`config.mk`:
```
export PLATFORM = asap7
export DESIGN_NAME = stage_fetch
export DESIGN_NICKNAME = d
export VERILOG_FILES = /design/src/rtl/stage_fetch.sv
export SDC_FILE = /design/constraint.sdc
export NUM_CORES = 1
export LEC_CHECK = 0
export ABC_AREA = 0
export BUFFER_PORTS_ARGS = -buffer_cell BUFx3_ASAP7_75t_R
export CELL_PAD_IN_SITES_DETAIL_PLACEMENT = 0
export CELL_PAD_IN_SITES_GLOBAL_PLACEMENT = 2
export CORE_ASPECT_RATIO = 0.5
export CORE_UTILIZATION = 39
export CORNER = BC
export DETAILED_ROUTE_END_ITERATION = 8
export GPL_TIMING_DRIVEN = 1
export PLACE_DENSITY_LB_ADDON = 0.25
export SKIP_LAST_GASP = 1
export SLEW_MARGIN = 20
export SYNTH_ARGS = -nofsm -noshare
export SYNTH_HDL_FRONTEND = slang
export SYNTH_SLANG_ARGS = --single-unit
export TNS_END_PERCENT = 10
```
`constraint.sdc`:
```
# times in ps, capacitances in fF
create_clock -name clk -period 474 [get_ports clk]
set_input_delay 71.1 -clock clk [delete_from_list [all_inputs] [get_ports clk]]
set_output_delay 71.1 -clock clk [all_outputs]
set_load 0.5 [all_outputs]
```
`src/rtl/stage_fetch.sv`:
```
// Instruction fetch stage: owns the PC, issues word fetches, and buffers
// in-order responses in a small circular queue feeding decode.
module stage_fetch #(
   parameter logic [31:0] RESET_PC    = 32'h0000_0000,
   parameter int unsigned QUEUE_DEPTH = 2
) (
   input  logic        clk,
   input  logic        rst,
   output logic        imem_req,
   output logic [31:0] imem_addr,
   input  logic        imem_gnt,
   input  logic        imem_rvalid,
   input  logic [31:0] imem_rdata,
   input  logic        redirect,
   input  logic [31:0] redirect_addr,
   input  logic        stall,
   output logic        fetch_valid,
   output logic [31:0] instr,
   output logic [31:0] fetch_instr_addr,
   output logic [31:0] fetch_instr_addr_plus
);

   localparam int unsigned PTR_W = (QUEUE_DEPTH > 1) ? $clog2(QUEUE_DEPTH) : 1;
   localparam int unsigned CNT_W = $clog2(QUEUE_DEPTH + 1);
   localparam int unsigned SUM_W = CNT_W + 1;
   localparam logic [31:0] NOP   = 32'h0000_0013;

   logic [31:0]            pc;
   logic [31:0]            q_addr [QUEUE_DEPTH];
   logic [31:0]            q_data [QUEUE_DEPTH];
   logic [QUEUE_DEPTH-1:0] q_filled;
   logic [PTR_W-1:0]       head;
   logic [PTR_W-1:0]       tail;
   logic [CNT_W-1:0]       count;
   logic [CNT_W-1:0]       pend_cnt;
   logic [CNT_W-1:0]       discard_cnt;

   logic                   grant;
   logic                   pop;
   logic                   fill;
   logic                   drop;
   logic                   rsp_used;
   logic [PTR_W-1:0]       fill_idx;
   logic [SUM_W-1:0]       occupancy;
   logic                   unused_addr_bits;

   assign unused_addr_bits = ^redirect_addr[1:0];
   assign imem_addr        = pc;

   // Handshake decode; a slot freed by this cycle's pop may be re-requested.
   always_comb begin
      fill_idx    = tail - PTR_W'(pend_cnt);
      fetch_valid = (count != '0) && q_filled[head];
      pop         = fetch_valid && !stall && !redirect;
      occupancy   = SUM_W'(count) + SUM_W'(discard_cnt) - SUM_W'(pop);
      imem_req    = !rst && !redirect && (occupancy < SUM_W'(QUEUE_DEPTH));
      grant       = imem_req && imem_gnt;
      drop        = imem_rvalid && (discard_cnt != '0);
      fill        = imem_rvalid && (discard_cnt == '0) && (pend_cnt != '0);
      rsp_used    = drop || fill;
   end

   always_comb begin
      instr                 = NOP;
      fetch_instr_addr      = '0;
      fetch_instr_addr_plus = '0;
      if (fetch_valid) begin
         instr                 = q_data[head];
         fetch_instr_addr      = q_addr[head];
         fetch_instr_addr_plus = q_addr[head] + 32'd4;
      end
   end

   // Control state; redirect wins over grant, pop and stall.
   always_ff @(posedge clk or posedge rst) begin
      if (rst) begin
         pc          <= RESET_PC;
         head        <= '0;
         tail        <= '0;
         count       <= '0;
         pend_cnt    <= '0;
         discard_cnt <= '0;
         q_filled    <= '0;
      end else if (redirect) begin
         pc          <= {redirect_addr[31:2], 2'b00};
         head        <= '0;
         tail        <= '0;
         count       <= '0;
         pend_cnt    <= '0;
         discard_cnt <= discard_cnt + pend_cnt - CNT_W'(rsp_used);
         q_filled    <= '0;
      end else begin
         if (grant) begin
            pc             <= pc + 32'd4;
            tail           <= tail + PTR_W'(1);
            q_filled[tail] <= 1'b0;
         end
         if (fill) begin
            q_filled[fill_idx] <= 1'b1;
         end
         if (pop) begin
            head <= head + PTR_W'(1);
         end
         if (drop) begin
            discard_cnt <= discard_cnt - CNT_W'(1);
         end
         count    <= count + CNT_W'(grant) - CNT_W'(pop);
         pend_cnt <= pend_cnt + CNT_W'(grant) - CNT_W'(fill);
      end
   end

   // Payload storage needs no reset; q_filled and count qualify it.
   always_ff @(posedge clk) begin
      if (grant) begin
         q_addr[tail] <= pc;
      end
      if (fill) begin
         q_data[fill_idx] <= imem_rdata;
      end
   end

endmodule

```
After elaboration in Yosys (flattened, before gate mapping)
Memories as Yosys holds them, arrays and structs flattened.
Cells that the tools add are included.
W data, S select, Z words.
{"block": "word_totals", "memories": 2, "mem_bits_rw": 128, "regBits": 42, "word_cells": 81}
{"name": "q_addr", "depth": 2, "word_bits": 32, "rd": 1, "rd_clocked_by_memory_dff": 0, "write_ports": 1, "line": "29", "text": "logic [31:0] q_addr [QUEUE_DEPTH];"}
{"name": "q_data", "depth": 2, "word_bits": 32, "rd": 1, "rd_clocked_by_memory_dff": 0, "write_ports": 1, "line": "30", "text": "logic [31:0] q_data [QUEUE_DEPTH];"}
{"block": "classes", "order_cmp": 6, "n_reduce_logical": 22, "mux": 27, "add_sub_neg": 14, "n_bitwise": 3}
{"cell": "$mux W32", "count": 5}
{"cell": "$add A32 B3 Y32 const B", "count": 2}
{"cell": "$mux W2", "count": 8}
{"cell": "$mux W1", "count": 12}
{"cell": "$reduce_bool A2 Y1", "count": 6}
{"cell": "$logic_and A1 B1 Y1", "count": 11}
{"cell": "$lt A1 B2 Y1 const B", "count": 3}
{"cell": "$sub A2 B1 Y2", "count": 3}
{"cell": "$add A2 B1 Y2", "count": 2}
{"cell": "$add A2 B2 Y3", "count": 1}
{"cell": "$logic_not A1 Y1", "count": 3}
{"cell": "$lt A3 B2 Y1 const B", "count": 1}
{"cell": "$sub A3 B1 Y3", "count": 1}
{"cell": "$add A1 B1 Y1 const B", "count": 2}
{"cell": "$add A2 B2 Y2", "count": 1}
{"cell": "$and A2 B2 Y2", "count": 1}
{"cell": "$demux W1 S1", "count": 2}
{"cell": "$ge A1 B1 Y1 const B", "count": 2}
{"cell": "$logic_not A2 Y1", "count": 1}
{"cell": "$not A2 Y2", "count": 1}
{"cell": "$or A2 B2 Y2", "count": 1}
{"cell": "$sub A2 B1 Y2 const B", "count": 1}
{"cell": "$logic_or A1 B1 Y1", "count": 1}
{"cell": "$sub A1 B1 Y1", "count": 1}

Logic depth before layout (Yosys ltp)
Gate-level depths: netlist of run 1.
{"block": "depth", "depth_word": 14, "depth_mapped": 11, "mapped_depth_nobuf": 7}

Least setup slack after synthesis of run 1
Ideal clock, no wire load.
{"block": "synth_timing", "path_type": "flip-flop to output port", "start": "register head", "end": "output fetch_instr_addr_plus[22]", "path_buffers": 4, "arrival_ps": 269.1, "setup_slack_ps": 133.8, "stages_incl_launch_ff": 12, "cell_sequence": "DFFASRHQNx1 > BUFx6f > INVx4 > BUFx6f > AO21x2 > OR5x1 > OR4x1 > BUFx3 > BUFx12f > OR4x1 > XOR2x2 > AND2x4"}
{"block": "synth_via", "elab_chain_cells": 4, "word_cells_on_any_way": 6, "cone_classes": "add/sub (1); mux (3); reduce/logical (1); memory (1)"}
{"item": "from (decl)", "line": "32", "text": "logic [PTR_W-1:0] head;"}
{"item": "from (signal assigned)", "line": "102", "text": "head <= head + PTR_W'(1);"}
{"item": "branches (longest 3 deep; another with $mem_v2 Z2 W32)"}
{"item": "$mux W32 *", "line": "67", "text": "if (fetch_valid) begin"}
{"item": "to (decl)", "line": "20", "text": "output logic [31:0] fetch_instr_addr_plus"}
Every way passes the cells marked *. The select of a mux whose other input is x is not followed.

Worst setup path after layout of run 1
Ends and elaborated chain as after synthesis.

==> run_results.csv, run 1 <==
group,metric,value,unit
outcome,outcome,"completed",
logic_synthesis,synthAdderAreaFrac,0,%
sta,slew_headroom,48.23,%
critical_path,cpLargestDelayFamily,"simple AND/OR/NAND/NOR gates",
worst_hold_path,hold_start,"imem_rdata[28]",
logic_synthesis,synthTopCellsByCount,"AO21x1 (154), DFFHQNx1 (124), NOR2x1 (108)",
place,io_buffer_count,191,
layout,fin_area,156.4,sq um
critical_path,r2r_cells,10,
route,drc,0,
sta,final.setup.tns,0,ps
route,drt-initial-drc-count,238,
clocking,cts_tree,"done",
sta,max_slew.worst_pin.slew,165.7,ps
logic_synthesis,yosys_warnings,1,
sta,clock_skew,7.967,ps
clocking,clk_latency,64,ps
route,drt_wl_total,3175,microns
critical_path,cp_max_fo,24,
clocking,cts_num_sinks,164,
pwr,ir_drop,4611,uV
global_routing,track_usage,9.120,%
route,avgViaCountPerCell,7.233,
critical_path,r2r_setup_slack,90,ps
worst_hold_path,holdPathStages,2,
flow_run,drv_cap,0,
critical_path,cp.required,403,ps
die,num_rows,47,
worst_hold_path,hold_end,"q_data[0][28]",
layout,fin_cells,1360,
layout,fin_util,47.55,%
logic_synthesis,synth_xor_area_share,4.026,%
layout,finalNetCount,1299,
route,top_layer,"M5",
global_routing,grt_pass1_wl,4871,microns
logic_synthesis,synth.most_common_cell,"AO21x1",
critical_path,end_kind,"primary output",
layout,syn2layout_area_growth,18.98,%
logic_synthesis,synth-seq-cells,164,
critical_path,path_cells,"BUFx3 -> BUFx3 -> AND2x2 -> AO21x1 -> OR3x1 -> OR4x2 -> OR4x1 -> XOR2x2 -> AND2x4 -> BUFx3",
critical_path,cp_slowest_cell,"DFFASRHQNx1",
logic_synthesis,yosysTopAreaCell,"DFFHQNx1",
route,drtAntennaViolNets,0,
logic_synthesis,syn_area,131.5,sq um
route,wl_per_cell,2.335,microns
critical_path,timing.rr.end,"pend_cnt[0]",
logic_synthesis,synth_comb_area_leader,"simple AND/OR/NAND/NOR gates",
logic_synthesis,ys_async_sr_fraction,24.39,%
logic_synthesis,yosys.area_share.simple,25.35,%
layout,drive_above_1_share,35.51,%
sta,finalHoldViolCount,0,
logic_synthesis,synth_compound_area_share,23.31,%
sta,min_period,462.5,ps
route,drt-m2-wl,1333,microns
clocking,clk_pin_slew,12,ps
place,place_hpwl,2286,microns
die,core,328.9,sq um
die,initial_utilization,39.96,%
sta,rsz0062_at_grt,"true",
global_routing,grt_start_max_net_pins,60,
worst_hold_path,hold_class,"in -> reg",
sta,setup_viol_count_final,0,
clocking,cts_root_buf,"BUFx8",
global_routing,grt_pass1_vias,9119,
place,dp.cells,1323,
route,vias,9837,
sta,max_freq,2162,MHz
die,die_w,27.96,microns
logic_synthesis,synth_ff_type,"DFFHQNx1",
critical_path,path_buf_inv,3,
pwr,p_per_area,12230,nW/um^2
pwr,p_total,1913,uW
route,wl_m3,1474,microns
logic_synthesis,synth_top_cells_by_area,"DFFHQNx1 (28%), DFFASRHQNx1 (12%), AO21x1 (10%)",
die,die_h,14.98,microns
logic_synthesis,ys_types,38,
pwr,p_leak,0.1002,uW
sta,maxSlewViolCount,0,
clocking,ctsHoldBuffers,0,
clocking,cts_made_buffers,17,
route,firstDrtPassIters,4,
critical_path,arrival,391,ps
logic_synthesis,synth_seq_area_share,39.04,%
place,dpl_cell_area,148.1,sq um
logic_synthesis,syn_area_per_cell,0.1259,sq um
global_routing,grt-ovfl-total,0,
sta,fin_crit_sh,97.58,%
clocking,htree_levels,4,
place,place.gp.congestion,0.5447,
layout,diodes,0,
logic_synthesis,syn_inst,1044,
logic_synthesis,netlist.area_leader.share,27.51,%
die,ios,200,
critical_path,cp_slowest_stage_delay,53,ps
critical_path,crit_type,"reg -> out",
critical_path,r2r-start,"head",
die,die-area,418.9,sq um
route,wl_m4,223,microns
clocking,clk_path_buf_depth,2,
critical_path,critPathLaunchType,"flip-flop",
critical_path,cpMostUsedCell,"BUFx3",
[worst max-delay path by stage]
stage | startpoint | endpoint | slack, ps | depth (start not counted)
2_1_floorplan | head | fetch_instr_addr_plus[22] | 134 | 11
3_3_place_gp | head | fetch_instr_addr_plus[22] | 34 | 8
3_5_place_dp | head | fetch_instr_addr_plus[22] | 33 | 8
4_1_cts | head | fetch_instr_addr_plus[31] | 10 | 9
5_1_grt | head | fetch_instr_addr_plus[26] | -1 | 10
6_report | head | fetch_instr_addr_plus[22] | 11 | 10
[per-layer routing]
metal | up-vias | global-route usage, %
M5 | 0 | 3.111
M2 | 5345 | 21.72
M4 | 167 | 2.517
M1 | 3828 | -
M3 | 497 | 17.27
M7 | - | 0
M6 | 0 | 0
[kinds of logic after synthesis]
group           after synthesis
other cells                   2
simple gates                370
compound gates              298
buf+inv                     177
xor+xnor                     33
flops                       164
[where the power goes]
group	internal, uW	switching, uW	total [uW]
Combinational	254	185	440
Clock	375	255	630
Sequential	721	122	843
Total	1350	562	1910
[cell usage in the layout (no fill, tap or decap), types with 2 or more instances in the layout]
cell            n
AOI21x1        60
XOR2x2         19
TIELOx1         6
NOR2x1        107
XNOR2x2        14
BUFx12          2
OAI21x1         4
OA21x2         10
CKINVDCx5p33    3
AND2x2         90
TIEHIx1        40
AND2x4          5
NAND2x1        48
OR2x2          16
AO21x1        154
DFFHQNx1      124
AND5x1          3
DFFASRHQNx1    40
AO32x1         24
AOI211x1        2
AND4x1          5
INVx1          88
AO22x1          3
AND3x1         39
BUFx16f        16
BUFx3         207
OR3x1          28
OR4x1          19
INVx3           2
OR5x1           5
INVx5           7
OA211x2        34
AO31x2          2
[registers in the layout (all words and copies together), names as in the netlist]
| register | count |
|---|---|
| q_filled | 2 |
| q_data | 64 |
| pend_cnt | 2 |
| tail | 1 |
| q_addr | 60 |
| imem_addr | 30 |
| count | 2 |
| head | 1 |
| discard_cnt | 2 |
[stage by stage]
stage / hold slack (ps) / worst slack, ps
after floorplan: 34.04 / 133.8
after global placement: 34.90 / 34.09
after detailed placement: 35.18 / 33.34
after CTS: 18.88 / 9.766
after global routing: 18.93 / -1.117
final: 22.13 / 11.46
[layout make-up]
type,instances,area [sq um]
clock inverter,11,1.720
timing repair buffer,210,18.62
tap,118,3.441
inverter,89,3.951
fill,1754,172.5
multi-input combinational,701,69.37
clock buffer,21,5.963
sequential,164,51.32
tie,46,2.012
[worst reg2reg max path: cells and delay by family, from the launching register on]
family / cells / stage delay, ps
compound gates: 2 / 68
flops: 1 / 53
simple gates: 4 / 82
xor+xnor: 1 / 81
buf+inv: 3 / 88
[repair_timing]
action                                  in CTS  in global routing
endpoints found under the setup margin      17                 11
setup buffers                                1                  3
pin swaps                                    0                  1
resized for setup                            2                  3
gates cloned                                 0                  1
endpoints found under the hold margin        0                  0
Power figures use the tool's default switching activity.
==> run 2: changes to the inputs <==
--- a/config.mk
+++ b/config.mk
@@ -10,6 +10,7 @@
 export CELL_PAD_IN_SITES_DETAIL_PLACEMENT = 0
 export CELL_PAD_IN_SITES_GLOBAL_PLACEMENT = 2
 export CORE_ASPECT_RATIO = 0.5
+export CORE_MARGIN = 1.5
 export CORE_UTILIZATION = 39
 export CORNER = BC
 export DETAILED_ROUTE_END_ITERATION = 8
==> run 2 against run 1 <==
  * Non-clock buffer count shrank 4
  * Final area is 0.32% lower
  * Worst hold slack got worse by 0.60 ps
  * Power is 1.9% higher
  * Combinational power hardly changed
  * First-iteration DRC count grew 9.7%
  * Sequential power barely moved
  * Clock skew fell by 0.74 ps
  * Setup slack better by 0.80 ps
  * Wire length up 2.9%
  * Core utilization fell by 0.15 points
  * Count of clock-buffer cells in the layout is 2 higher
==> run_results.csv, run 2 (same netlist as run 1, synthesis figures left out) <==
group,metric,value,unit
outcome,outcome,"completed",
pwr,p_per_area,12510,nW/um^2
die,core,328.9,sq um
die,die-area,462.9,sq um
layout,largest_reg_flops,64,
layout,finalNetCount,1295,
layout,drive_above_1_share,35.17,%
global_routing,grt-ovfl-total,0,
critical_path,cp_slowest_stage_delay,57,ps
place,dpl_cell_area,148.3,sq um
route,drt_wl_total,3267,microns
route,avgViaCountPerCell,7.213,
clocking,cts_made_buffers,17,
route,wl_m3,1523,microns
clocking,cts_root_buf,"BUFx8",
sta,setup_viol_count_final,0,
sta,rsz0062_at_grt,"true",
global_routing,grt_pass1_vias,9093,
pwr,p_leak,0.09990,uW
route,wl_m4,250,microns
critical_path,path_cells,"BUFx3 -> AND2x2 -> AO21x1 -> OR5x1 -> OR4x2 -> OR4x1 -> XOR2x2 -> AND2x4 -> BUFx3",
sta,slew_headroom,51.64,%
sta,final.setup.tns,0,ps
die,ios,200,
sta,max_freq,2166,MHz
layout,n_fill_cell,1668,
die,num_rows,47,
layout,largest-register,"q_data",
sta,finalHoldViolCount,0,
die,die_w,28.96,microns
global_routing,grt_pass1_wl,4957,microns
sta,min_period,461.7,ps
layout,syn2layout_area_growth,18.60,%
critical_path,arrival,391,ps
flow_run,drv_cap,0,
route,drtAntennaViolNets,0,
sta,hold-worst-slack,21.53,ps
clocking,cts_num_sinks,164,
route,wl_per_cell,2.411,microns
clocking,cts_tree,"done",
die,initial_utilization,39.96,%
pwr,ir_drop,4348,uV
critical_path,cp_max_fo,21,
clocking,clk_pin_slew,12,ps
sta,fin_crit_sh,97.41,%
layout,fin_cells,1355,
place,place_hpwl,2386,microns
route,drt-m2-wl,1333,microns
critical_path,critPathLaunchType,"flip-flop",
die,die_h,15.98,microns
global_routing,grt_start_max_net_pins,63,
route,drt-initial-drc-count,261,
route,vias,9773,
sta,maxSlewViolCount,0,
place,dp.cells,1324,
layout,layout_commonest_cell,"BUFx3",
layout,layout_common_cells,"BUFx3 (202), AO21x1 (154), DFFHQNx1 (124), NOR2x1 (107), AND2x2 (90)",
layout,fin_area,155.9,sq um
clocking,htree_levels,4,
clocking,postCtsSetupBuffers,0,
place,io_buffer_count,191,
critical_path,crit_type,"reg -> out",
clocking,ctsHoldBuffers,0,
worst_hold_path,hold_class,"in -> async",
route,drc,0,
critical_path,end_kind,"primary output",
critical_path,cp.required,403,ps
sta,max_slew.worst_pin.slew,154.7,ps
sta,clock_skew,7.227,ps
critical_path,cp_slowest_cell,"OR4x2",
place,place.gp.congestion,0.5485,
layout,diodes,0,
global_routing,track_usage,8.424,%
critical_path,cpMostUsedCell,"BUFx3",
clocking,clk_latency,62,ps
layout,fin_util,47.40,%
route,firstDrtPassIters,4,
clocking,clk_path_buf_depth,2,
-- run 2: cell types whose count changed in the layout (fill, tap and decap cells not counted) --
cell	delta
BUFx6f	+3
CKINVDCx5p33	-3
BUFx3	-5
INVx5	-5
INVx4	+2
OR3x2	-1
INVx6	+2
OR3x1	+1
BUFx4	-1
BUFx24	+2
BUFx12f	-1
INVx3	+1
-- run 2: worst paths after layout --
check                                     from                   endpoint  slack (ps)  depth (start not counted)
worst max-delay path                      head  fetch_instr_addr_plus[22]          12                          9
worst min-delay path                       rst              imem_addr[29]          22                          2
worst max register to register            head               q_addr[0][4]         125                          9
worst min register to register   q_addr[0][27]              q_addr[0][27]          35                          1
max in group asynchronous                  rst               imem_addr[9]         383                          4
min in group clk                imem_rdata[28]              q_data[1][28]          24                          2
-- run 2: layout make-up --
type | instances | area [sq um] | area share, %
Clock inverter | 8 | 0.7436 | 0.4769
Multi-Input combinational cell | 701 | 69.36 | 44.49
Inverter | 89 | 3.937 | 2.525
Timing Repair Buffer | 206 | 18.25 | 11.71
Tie cell | 46 | 2.012 | 1.291
Tap cell | 118 | 3.441 | 2.207
Sequential cell | 164 | 51.32 | 32.92
Clock buffer | 23 | 6.838 | 4.386
-- run 2: worst max-delay path: cells and delay by family, from the launching register on --
kind / cells / cell delay [ps]
AND/OR/NAND/NOR: 5 / 175
XOR/XNOR: 1 / 26
buffers and inverters: 2 / 44
AO/OA/AOI/OAI: 1 / 24
flip-flops: 1 / 52
-- run 2: metrics by stage --
step           total power [uW]  worst slack (ps)
6_report                   1950             12.25
5_1_grt                    2007            -3.532
4_1_cts                    1959             11.97
3_5_place_dp               1296             58.42
3_3_place_gp               1287             59.67
2_1_floorplan              1218             133.8
-- run 2: metal layers --
metal  part of all wire, %  global-route usage (%)
M6                       0                       0
M5                     4.9                   2.790
M3                      47                   16.04
M7                       0                       0
M2                      41                   19.52
M4                     7.7                   2.840
-- run 2: report_power, final --
part / switching, uW / total (uW) / internal [uW]
Sequential: 121 / 842 / 721
Combinational: 185 / 440 / 255
Clock: 243 / 668 / 425
Total: 548 / 1950 / 1400
-- run 2: timing repair --
| item | 4_1_cts | 5_1_grt |
|---|---|---|
| resized for setup | 1 | 0 |
| endpoints found under the setup margin | 7 | 6 |
| pin swaps | 0 | 1 |
| cloned | 0 | 0 |
==> run 3: changes to the inputs <==
--- a/config.mk
+++ b/config.mk
@@ -10,7 +10,7 @@
 export CELL_PAD_IN_SITES_DETAIL_PLACEMENT = 0
 export CELL_PAD_IN_SITES_GLOBAL_PLACEMENT = 2
 export CORE_ASPECT_RATIO = 0.5
-export CORE_MARGIN = 1.5
+export CORE_MARGIN = 0.5
 export CORE_UTILIZATION = 39
 export CORNER = BC
 export DETAILED_ROUTE_END_ITERATION = 8
==> run 3 against run 2 <==
  * Final area is 0.41% higher
  * Global-route usage is 1.4 points higher
  * Critical path depth stayed put
  * Core utilization is 0.20 points higher
  * Largest cell class unchanged
==> run_results.csv, run 3 (same netlist as run 1, synthesis figures left out) <==
group,metric,value,unit
outcome,outcome,"completed",
critical_path,arrival,379,ps
sta,min_period,450.3,ps
pwr,power_frac_clock,34.8,%
layout,fin_cells,1357,
place,io_buffer_count,191,
clocking,htree_levels,4,
pwr,ir_drop,3852,uV
sta,slew_headroom,59.99,%
pwr,switching_share,28.45,%
die,die_h,13.98,microns
pwr,intPower,1406,uW
layout,layout_commonest_cell,"BUFx3",
clocking,clk_pin_slew,13,ps
layout,syn2layout_area_growth,19.09,%
sta,fin_crit_sh,95.00,%
sta,rsz0062_at_grt,"false",
critical_path,crit_type,"reg -> out",
critical_path,path_buf_inv,2,
global_routing,grt-ovfl-total,0,
clocking,cts_tree,"done",
route,drt_wl_total,3042,microns
sta,finalHoldViolCount,0,
sta,final.setup.tns,0,ps
sta,maxSlewViolCount,0,
clocking,clk_latency,64,ps
die,die-area,377.0,sq um
pwr,pwr-share-seq,42.9,%
global_routing,track_usage,9.823,%
critical_path,cpMostUsedCell,"BUFx3",
die,num_rows,47,
layout,diodes,0,
pwr,p_comb_share,22.3,%
pwr,p_per_area,12550,nW/um^2
sta,setup_viol_count_final,0,
place,place.gp.congestion,0.5481,
die,die_w,26.96,microns
clocking,clk_path_buf_depth,2,
sta,clock_skew,8.211,ps
global_routing,grt_pass1_wl,4691,microns
flow_run,drv_cap,0,
layout,drive_above_1_share,35.27,%
clocking,cts_made_buffers,17,
route,vias,9923,
layout,largest-register,"q_data",
route,firstDrtPassIters,4,
critical_path,cp.required,403,ps
pwr,p_leak,0.1004,uW
die,initial_utilization,39.96,%
route,avgViaCountPerCell,7.312,
die,ios,200,
clocking,cts_num_sinks,164,
critical_path,cp_slowest_cell,"OR4x2",
die,core,328.9,sq um
worst_hold_path,hold_class,"in -> reg",
sta,max_freq,2221,MHz
layout,finalNetCount,1296,
route,drt-initial-drc-count,253,
critical_path,cpLargestDelayFamily,"simple AND/OR/NAND/NOR gates",
critical_path,critPathLaunchType,"flip-flop",
layout,layout_common_cells,"BUFx3 (205), AO21x1 (154), DFFHQNx1 (124), NOR2x1 (107), AND2x2 (90)",
global_routing,grt_start_max_net_pins,61,
pwr,power.switching,559.1,uW
route,drtAntennaViolNets,0,
critical_path,cp_slowest_stage_delay,58,ps
critical_path,end_kind,"primary output",
critical_path,cp_max_fo,17,
sta,max_slew.worst_pin.slew,128.0,ps
critical_path,path_cells,"BUFx3 -> AND2x2 -> AO21x1 -> OR5x1 -> OR4x2 -> OR4x1 -> XOR2x2 -> AND2x4 -> BUFx3",
route,wl_per_cell,2.242,microns
place,dp.cells,1324,
route,drc,0,
place,place_hpwl,2165,microns
global_routing,grt_pass1_vias,9141,
layout,largest_reg_flops,64,
clocking,cts_root_buf,"BUFx8",
-- run 3: cell count changes in the layout (fill, tap and decap cells not counted) --
cell and delta:
INVx3 +1, INVx5 +2, INVx6 -1, BUFx4f +1, BUFx24 +1, CKINVDCx5p33 +1
BUFx2 -1, CKINVDCx6p67 +1, BUFx3 +3, BUFx6f -2, BUFx12 -2, INVx4 -2
-- run 3: per-stage QoR --
stage                     total power (uW)  instance area [sq um]  setup WS (ps)  hold slack (ps)  utilization [%]
after floorplan                       1218                  133.4          133.8            34.04                -
after global placement                1287                  148.2          40.94            34.84            45.05
after detailed placement              1295                  148.2          37.72            35.24            45.05
after CTS                             1974                  156.5          21.73            20.57            47.59
after global routing                  2023                  156.5          10.65            18.16            47.59
final                                 1965                  156.5          23.71            22.39            47.59
-- run 3: layout make-up --
type | count | area [sq um]
clock inverter | 10 | 1.385
tie | 46 | 2.012
multi-input combinational | 701 | 69.36
clock buffer | 22 | 6.853
tap | 118 | 3.441
inverter | 89 | 3.951
fill | 1706 | 172.4
timing repair buffer | 207 | 18.23
sequential | 164 | 51.32
-- run 3: routing by layer --
metal  share of wire [%]  track usage, %  wire (microns)
M2                    43           24.05            1308
M3                    46           18.44            1394
M4                   7.2           2.753             220
M5                   3.9           2.761             118
M6                     0               0               0
M7                     0               0               0
-- run 3: worst paths after layout --
path / start / endpoint / slack [ps] / depth (start not counted)
worst min register to register: q_addr[0][31] / q_addr[0][31] / 35 / 1
worst max-delay path: head / fetch_instr_addr_plus[22] / 24 / 9
worst max register to register: head / q_filled[0] / 119 / 10
worst min-delay path: imem_rdata[30] / q_data[0][30] / 22 / 2
min in group asynchronous: rst / discard_cnt[0] / 37 / 3
max in group asynchronous: rst / count[1] / 404 / 3
-- run 3: power by group through the flow --
stage	Sequential (uW)	Clock, uW	Combinational (uW)
after floorplan	839	0	379
after global placement	854	0	433
after detailed placement	857	0	438
after CTS	843	691	440
after global routing	851	710	461
final	843	685	438
-- run 3: what timing repair did --
item | in CTS | in global routing
setup buffers | 1 | 0
resized for setup | 2 | 0
endpoints found under the setup margin | 15 | 0
hold buffers | 0 | 0
